==> src/rtl/muldiv_unit.sv <==
// Iterative MIPS multiply/divide unit with architectural HI/LO registers.
// Shift-add multiply and restoring divide, one bit per cycle over WIDTH cycles.
module muldiv_unit #(
    parameter int WIDTH = 32
) (
    input  logic             clk,
    input  logic             rst,
    input  logic             start,
    input  logic [2:0]       op,
    input  logic [WIDTH-1:0] a,
    input  logic [WIDTH-1:0] b,
    output logic             busy,
    output logic             done,
    output logic [WIDTH-1:0] hi,
    output logic [WIDTH-1:0] lo
);

    localparam int CNT_W = $clog2(WIDTH);

    typedef enum logic {IDLE, RUN} state_t;

    state_t                 state, state_next;
    logic [CNT_W-1:0]       cnt;
    logic [2*WIDTH-1:0]     acc, acc_next, prod;
    logic [WIDTH-1:0]       opnd, a_orig, quot, rem, mag_a, mag_b;
    logic [WIDTH:0]         mul_sum, div_shift, div_diff;
    logic                   is_mul, neg_res, neg_rem, div_zero;
    logic                   signed_op, accept, last;
    logic signed [WIDTH-1:0] a_s, b_s;

    function automatic logic [WIDTH-1:0] cond_neg_w(input logic [WIDTH-1:0] v, input logic neg);
        return neg ? (~v + 1'b1) : v;
    endfunction

    function automatic logic [2*WIDTH-1:0] cond_neg_2w(input logic [2*WIDTH-1:0] v, input logic neg);
        return neg ? (~v + 1'b1) : v;
    endfunction

    assign a_s       = a;
    assign b_s       = b;
    assign signed_op = (op == 3'd0) || (op == 3'd2);
    assign mag_a     = cond_neg_w(a, signed_op && (a_s < 0));
    assign mag_b     = cond_neg_w(b, signed_op && (b_s < 0));
    assign accept    = (state == IDLE) && start && !op[2];
    assign last      = (cnt == CNT_W'(WIDTH - 1));
    assign busy      = (state == RUN);

    always_ff @(posedge clk or negedge rst) begin
        if (!rst) state <= IDLE;
        else      state <= state_next;
    end

    always_comb begin
        state_next = state;
        case (state)
            IDLE:    if (accept) state_next = RUN;
            RUN:     if (last)   state_next = IDLE;
            default: state_next = IDLE;
        endcase
    end

    always_ff @(posedge clk or negedge rst) begin
        if (!rst) begin
            cnt  <= '0;
            done <= 1'b0;
        end else begin
            done <= (state == RUN) && last;
            if (state == IDLE) cnt <= '0;
            else               cnt <= cnt + 1'b1;
        end
    end

    // One iteration: multiply adds into the upper half then shifts right;
    // divide shifts the remainder left and keeps the difference if no borrow.
    always_comb begin
        acc_next  = acc;
        mul_sum   = {1'b0, acc[2*WIDTH-1:WIDTH]} + (acc[0] ? {1'b0, opnd} : {(WIDTH+1){1'b0}});
        div_shift = {acc[2*WIDTH-1:WIDTH], acc[WIDTH-1]};
        div_diff  = div_shift - {1'b0, opnd};
        if (is_mul)
            acc_next = {mul_sum, acc[WIDTH-1:1]};
        else if (!div_diff[WIDTH])
            acc_next = {div_diff[WIDTH-1:0], acc[WIDTH-2:0], 1'b1};
        else
            acc_next = {div_shift[WIDTH-1:0], acc[WIDTH-2:0], 1'b0};
    end

    assign prod = cond_neg_2w(acc_next, neg_res);
    assign quot = cond_neg_w(acc_next[WIDTH-1:0], neg_res);
    assign rem  = cond_neg_w(acc_next[2*WIDTH-1:WIDTH], neg_rem);

    // Operand capture at start; magnitudes only, signs kept for the final write.
    always_ff @(posedge clk) begin
        if (accept) begin
            is_mul   <= !op[1];
            neg_res  <= signed_op && ((a_s < 0) != (b_s < 0));
            neg_rem  <= signed_op && (a_s < 0);
            div_zero <= op[1] && (b == '0);
            a_orig   <= a;
            if (!op[1]) begin
                opnd <= mag_a;
                acc  <= {{WIDTH{1'b0}}, mag_b};
            end else begin
                opnd <= mag_b;
                acc  <= {{WIDTH{1'b0}}, mag_a};
            end
        end else if (state == RUN) begin
            acc <= acc_next;
        end
    end

    // Architectural HI/LO: written on the final iteration or by MTHI/MTLO.
    always_ff @(posedge clk or negedge rst) begin
        if (!rst) begin
            hi <= '0;
            lo <= '0;
        end else if (state == RUN && last) begin
            if (is_mul) begin
                hi <= prod[2*WIDTH-1:WIDTH];
                lo <= prod[WIDTH-1:0];
            end else if (div_zero) begin
                hi <= a_orig;
                lo <= '1;
            end else begin
                hi <= rem;
                lo <= quot;
            end
        end else if (state == IDLE && start && op == 3'd4) begin
            hi <= a;
        end else if (state == IDLE && start && op == 3'd5) begin
            lo <= a;
        end
    end

endmodule

==> config.mk <==
export PLATFORM = ihp-sg13g2
export DESIGN_NAME = muldiv_unit
export DESIGN_NICKNAME = d
export VERILOG_FILES = /design/src/rtl/muldiv_unit.sv
export SDC_FILE = /design/constraint.sdc
export NUM_CORES = 1
export LEC_CHECK = 0
export BUFFER_PORTS_ARGS = -buffer_cell sg13g2_buf_2
export CORE_MARGIN = 25
export CORE_UTILIZATION = 65
export DETAILED_ROUTE_END_ITERATION = 10
export GPL_TIMING_DRIVEN = 0
export HOLD_SLACK_MARGIN = 0.08
export PLACE_DENSITY = 0.85
export SLEW_MARGIN = 20
export SYNTH_ARGS = -nofsm -noshare
export SYNTH_HDL_FRONTEND = slang
export SYNTH_SLANG_ARGS = --single-unit
==> constraint.sdc <==
create_clock -name clk -period 4.75 [get_ports clk]
set_input_delay 0.475 -clock clk [delete_from_list [all_inputs] [get_ports clk]]
set_output_delay 0.475 -clock clk [all_outputs]
set_load 0.01 [all_outputs]
==> results.toml, run 1 <==
[status]
status = "finished clean"

[die]
core-area_mm2 = 0.0575
ios = 136
start_util = 0.662
die_w_um = 292
nWellTaps = 0
die_h_um = 292
dieArea_mm2 = 0.0852
row_count = 63

[critical_path]
end_kind = "flop"
cp.required_ns = 4.94
max_stage_delay_ns = 0.22
critical_path_buf_inv_count = 22
worst-r2r-setup-slack_ns = 0.09
cp.arrival_ns = 4.86
worstPathMaxFanout = 8
slowest_stage = "buf_2"
timing.rr.start = "is_mul"
reg2reg_depth = 24
worstSetupStartpointType = "flop"
criticalPathCategory = "flop to flop"
path_cells = "buf_1 > buf_1 > buf_1 > buf_1 > buf_2 > buf_1 > buf_1 > buf_2 > buf_2 > buf_2 > buf_1 > buf_2 > buf_2 > buf_2 > buf_2 > buf_2 > buf_1 > buf_2 > buf_1 > buf_2 > buf_1 > buf_1 > a221oi_1 > a21o_1"
r2r_end = "lo[4]"
crit_family = "buffers and inverters"

[timing]
setup_viol = 0
rsz0062_at_grt = "no"
clock_skew_ns = 0.0179
drv_slew = 0
setup_ws_ns = 0.0852
holdWs_ns = 0.290
tightest_slew_ns = 0.499
drv_fanout = 0
hold_viol_final = 0
period_minus_slack_ns = 4.66
max_freq_mhz = 214
finalCritPeriodShare = 0.982
max-slew-margin-rel = 0.801

[run]
drv_cap = 0

[clocking]
ctsHtreeMaxLevel = 2
clkTransAtPathRegs_ns = 0.03
cts_tree = "done"
cts.sinks = 203
ctsHoldBuffers = 0
cts_root_buf = "buf_8"
clock_latency_ns = 0.32
clockBufferDepth = 3
cts_made_buffers = 31

[power_and_ir_drop]
power_mw = 16.0
vdd_ir_drop_max_v = 0.00720
p_leak_nw = 1170
power_density_mw_per_mm2 = 373

[synth]
synth.distinct_cells = 39
synth-seq-area-share = 0.261
ys_seq_elements = 203
synthCells = 3001
syn_avg_cell_area_um2 = 12.7
yosysWarningCount = 1
synth_area_mm2 = 0.0380

[routing]
drt_first_iter_violations = 3262
drtAntennaViolNets = 0
vias_per_cell = 7.42
route.metal4.wl_um = 23900
detailroute.via_count = 25900
routedWlPerCell_um = 37.0
drt-pass1-iter-count = 5
wl_um = 129000
wl_metal3_um = 54300
wl_metal2_um = 49100
drc_errors = 0

[min_path]
hp-start = "a_orig[8]"
holdCritPathClass = "flop to flop"
min_to = "a_orig[8]"
holdPathStages = 2

[placed_design]
place.gp.congestion = 0.625
place_ws_ns = -0.544
hpwl_um = 106000
io_buffers = 100
numPlacedInstances = 3448

[global_routing]
grt_pass1_wl_um = 185000
grt_pass1_vias = 23700
grt_usage = 0.193
grt_max_degree = 9
antenna_found_initial = 0
grt_overflow = 0

[finish]
fin_util = 0.748
layout.cells.non_filler = 3486
area_growth_pct = 13.0
final_cell_mix = "buf_1 (456), o21ai_1 (316), nand2_1 (309)"
fill_cells = 2702
nNetsFinal = 3555
final_common_cell = "buf_1"
drive_above_1_share = 0.0950
antenna-diode-count = 0
[registers in the layout (all words and copies together) (netlist names), 5 cells and up]
name    cells
cnt         5
acc        64
hi         32
lo         32
a_orig     32
opnd       32
[layout make-up]
cell class,count,area [µm²],share of cell area
multi-input cells,2288,23800,0.553
plain buffers,414,3800,0.0885
flip-flops and latches,203,9940,0.231
clock buffers,34,1430,0.0333
inverters,95,519,0.0121
repair buffers,320,2540,0.0592
tie cells,132,958,0.0223
[how the worst max path moves through the flow]
stage | startpoint | slack [ns] | cells past startpoint | to
2_1_floorplan | a[1] | 1.80 | 21 | acc[30]
3_3_place_gp | opnd[10] | 0.94 | 21 | hi[27]
3_5_place_dp | acc[0] | -0.54 | 31 | hi[31]
4_1_cts | acc[0] | 0.004 | 31 | hi[31]
5_1_grt | acc[0] | 0.005 | 29 | hi[20]
6_report | is_mul | 0.09 | 24 | lo[4]
[cells in the mapped netlist (all sizes together)]
cell type | instances | area share
a21o | 57 | 0.019
a21oi | 191 | 0.046
a221oi | 93 | 0.035
a22oi | 82 | 0.023
and2 | 63 | 0.015
and3 | 28 | 0.0093
and4 | 12 | 0.0046
buf | 413 | 0.10
dfrbpq | 203 | 0.26
dlygate4sd2 | 1 | 0.00038
inv | 95 | 0.014
mux2 | 125 | 0.060
nand2 | 311 | 0.060
nand2b | 94 | 0.022
nand3 | 119 | 0.028
nand3b | 17 | 0.0057
nand4 | 44 | 0.013
nor2 | 226 | 0.043
nor2b | 60 | 0.014
nor3 | 93 | 0.023
nor4 | 38 | 0.013
o21ai | 316 | 0.075
or2 | 38 | 0.0091
or3 | 32 | 0.011
or4 | 18 | 0.0069
tiehi | 1 | 0.00019
xnor2 | 144 | 0.055
xor2 | 87 | 0.033
[stage by stage]
step	cell area [µm²]	TNS [ns]
6_report	43000	0
5_1_grt	43000	0
4_1_cts	42900	0
3_5_place_dp	41500	-9.72
3_3_place_gp	39900	0
2_1_floorplan	39000	0
[repair_timing]
item | CTS | global route
pin swaps | 0 | 2
cloned | 0 | 0
endpoints found under the setup margin | 39 | 26
setup buffers | 0 | 4
gates resized for setup | 9 | 11
[metal layers]
| metal | share of wire | GRT usage |
|---|---|---|
| Metal5 | 0.013 | 0.00279 |
| Metal3 | 0.42 | 0.295 |
| Metal2 | 0.38 | 0.431 |
| Metal4 | 0.19 | 0.0647 |
[cells by family after synthesis]
group                     share of synthesized area
AOI/OAI and AO/OA                             0.199
xor gates and xnor gates                     0.0881
buffers and inverters                         0.114
DFF                                           0.261
muxes                                        0.0596
other                                      0.000191
and+or+nand+nor                               0.278
[power breakdown]
part	switching, mW	internal, mW
registers	0.297	3.48
logic	6.72	3.99
clock network	0.568	0.959
total	7.58	8.43
[tightest hold or removal path, stage by stage, from the launching register on]
cell      delay, ns
dfrbpq_1       0.17
nand2_1        0.04
o21ai_1        0.04
Power figures use the tool's default switching activity.
==> inputs of run 2 (changes only) <==
- BUFFER_PORTS_ARGS: -buffer_cell sg13g2_buf_2 -> default
- DONT_BUFFER_PORTS: default -> 1
- PLACE_DENSITY: 0.85 -> 0.82
- clock period: 4.75 -> 6 ns (I/O delays scaled with it)
==> run 2 against run 1 <==
  * First-iteration DRC count is 2.5% lower
  * Via count fell by 2.6%
  * Routed wire length fell by 1.7%
  * Clock skew decreased by 0.0046 ns
  * Register-to-register slack better by 0.41 ns
  * Power decreased by 22%
  * Hold slack worse by 0.0058 ns
  * Critical path type unchanged
  * Largest cell class unchanged
==> results.toml, run 2 (synthesized netlist as in run 1, its figures left out) <==
[status]
status = "finished clean"

[timing]
max-slew-margin-rel = 0.739
period_minus_slack_ns = 5.51
rsz0062_at_grt = "no"
tightest_slew_ns = 0.655
setup_viol = 0
hold_viol_final = 0
drv_slew = 0
finalCritPeriodShare = 0.918
max_freq_mhz = 182
clock_skew_ns = 0.0133
tns_ns = 0
holdWs_ns = 0.284
drv_fanout = 0

[finish]
fin_util = 0.729
final_cell_mix = "buf_1 (460), o21ai_1 (316), nand2_1 (309)"
drive_above_1_share = 0.0626
final_common_cell = "buf_1"
fill_cells = 2827
nNetsFinal = 3440
largest_reg_flops = 64
regMostFlops = "acc"
seq_area_mm2 = 0.00994
layout.cells.non_filler = 3371
antenna-diode-count = 0
multi_input_area_mm2 = 0.0238
area_growth_pct = 10.2

[die]
die_h_um = 292
ios = 136
start_util = 0.662
row_count = 63
core-area_mm2 = 0.0575
dieArea_mm2 = 0.0852
die_w_um = 292
nWellTaps = 0

[routing]
vias_per_cell = 7.47
drt-pass1-iter-count = 5
drt_first_iter_violations = 3181
routedWlPerCell_um = 37.6
detailroute.via_count = 25200
drc_errors = 0
wl_um = 127000
drtAntennaViolNets = 0

[power_and_ir_drop]
p_leak_nw = 1210
power_mw = 12.5
power_density_mw_per_mm2 = 297
vdd_ir_drop_max_v = 0.00803

[clocking]
cts_made_buffers = 31
ctsHtreeMaxLevel = 2
clkTransAtPathRegs_ns = 0.03
cts_setup_buffers = 0
cts_resized = 0
cts.sinks = 203
cts_tree = "done"
ctsHoldBuffers = 0
clockBufferDepth = 3
cts_root_buf = "buf_8"
clock_latency_ns = 0.32

[global_routing]
antenna_found_initial = 0
grt_overflow = 0
grt_pass1_wl_um = 182000
grt_pass1_vias = 23200
grt_usage = 0.190
grt_max_degree = 72

[critical_path]
worstSetupStartpointType = "flop"
worstPathMaxFanout = 8
max_stage_delay_ns = 0.35
cp.required_ns = 6.19
crit_path_frequent_cell = "buf_1"
slowest_stage = "buf_1"
end_kind = "flop"
criticalPathCategory = "flop to flop"
path_cells = "buf_1 > buf_1 > buf_1 > buf_1 > buf_2 > buf_1 > buf_1 > buf_1 > buf_2 > buf_1 > buf_1 > buf_1 > buf_2 > buf_1 > buf_2 > buf_1 > buf_1 > buf_1 > buf_1 > buf_1 > buf_1 > buf_1 > a221oi_1 > a21o_1"
cp.arrival_ns = 5.70

[placed_design]
hpwl_um = 104000
numPlacedInstances = 3337
io_buffers = 0
place.gp.congestion = 0.594

[min_path]
holdCritPathClass = "flop to flop"

[run]
drv_cap = 0
==> run 2: final timing paths <==
path / from / endpoint / slack, ns / cells after the start
worst max-delay path: is_mul / lo[4] / 0.49 / 24
worst min-delay path: a_orig[8] / a_orig[8] / 0.28 / 2
worst max register to register: is_mul / lo[4] / 0.49 / 24
worst min register to register: a_orig[8] / a_orig[8] / 0.28 / 2
max in group asynchronous: rst / hi[9] / 5.55 / 0
min in group asynchronous: rst / cnt[1] / 0.40 / 0
==> run 2: power by group <==
part           switching (mW)  total [mW]  internal [mW]
Clock                   0.440        1.20          0.759
Sequential              0.299        3.06           2.76
Combinational            5.18        8.21           3.04
Total                    5.91        12.5           6.55
==> run 2: final cells by class <==
| cell class | instances | share of cell area |
|---|---|---|
| Buffer | 414 | 0.0907 |
| Clock buffer | 34 | 0.0342 |
| Inverter | 95 | 0.0124 |
| Multi-Input combinational cell | 2288 | 0.567 |
| Sequential cell | 203 | 0.237 |
| Tie cell | 132 | 0.0229 |
| Timing Repair Buffer | 205 | 0.0355 |
==> run 2: per-layer routing <==
metal,global-route usage,routed length (µm)
Metal2,0.428,49500
Metal4,0.0539,21400
Metal5,0.00255,1340
Metal3,0.293,54600
==> run 2: through the flow <==
step	setup WS, ns	area, µm²
6_report	0.490	41900
5_1_grt	0.286	41900
4_1_cts	0.672	41900
3_5_place_dp	0.672	40500
3_3_place_gp	2.09	39000
2_1_floorplan	2.93	39000
==> run 2: critical path: cells and delay by family (launching register included) <==
| kind | cells | cell delay [ns] |
|---|---|---|
| AO/OA/AOI/OAI | 2 | 0.38 |
| buffers and inverters | 22 | 4.83 |
| flip-flops | 1 | 0.17 |
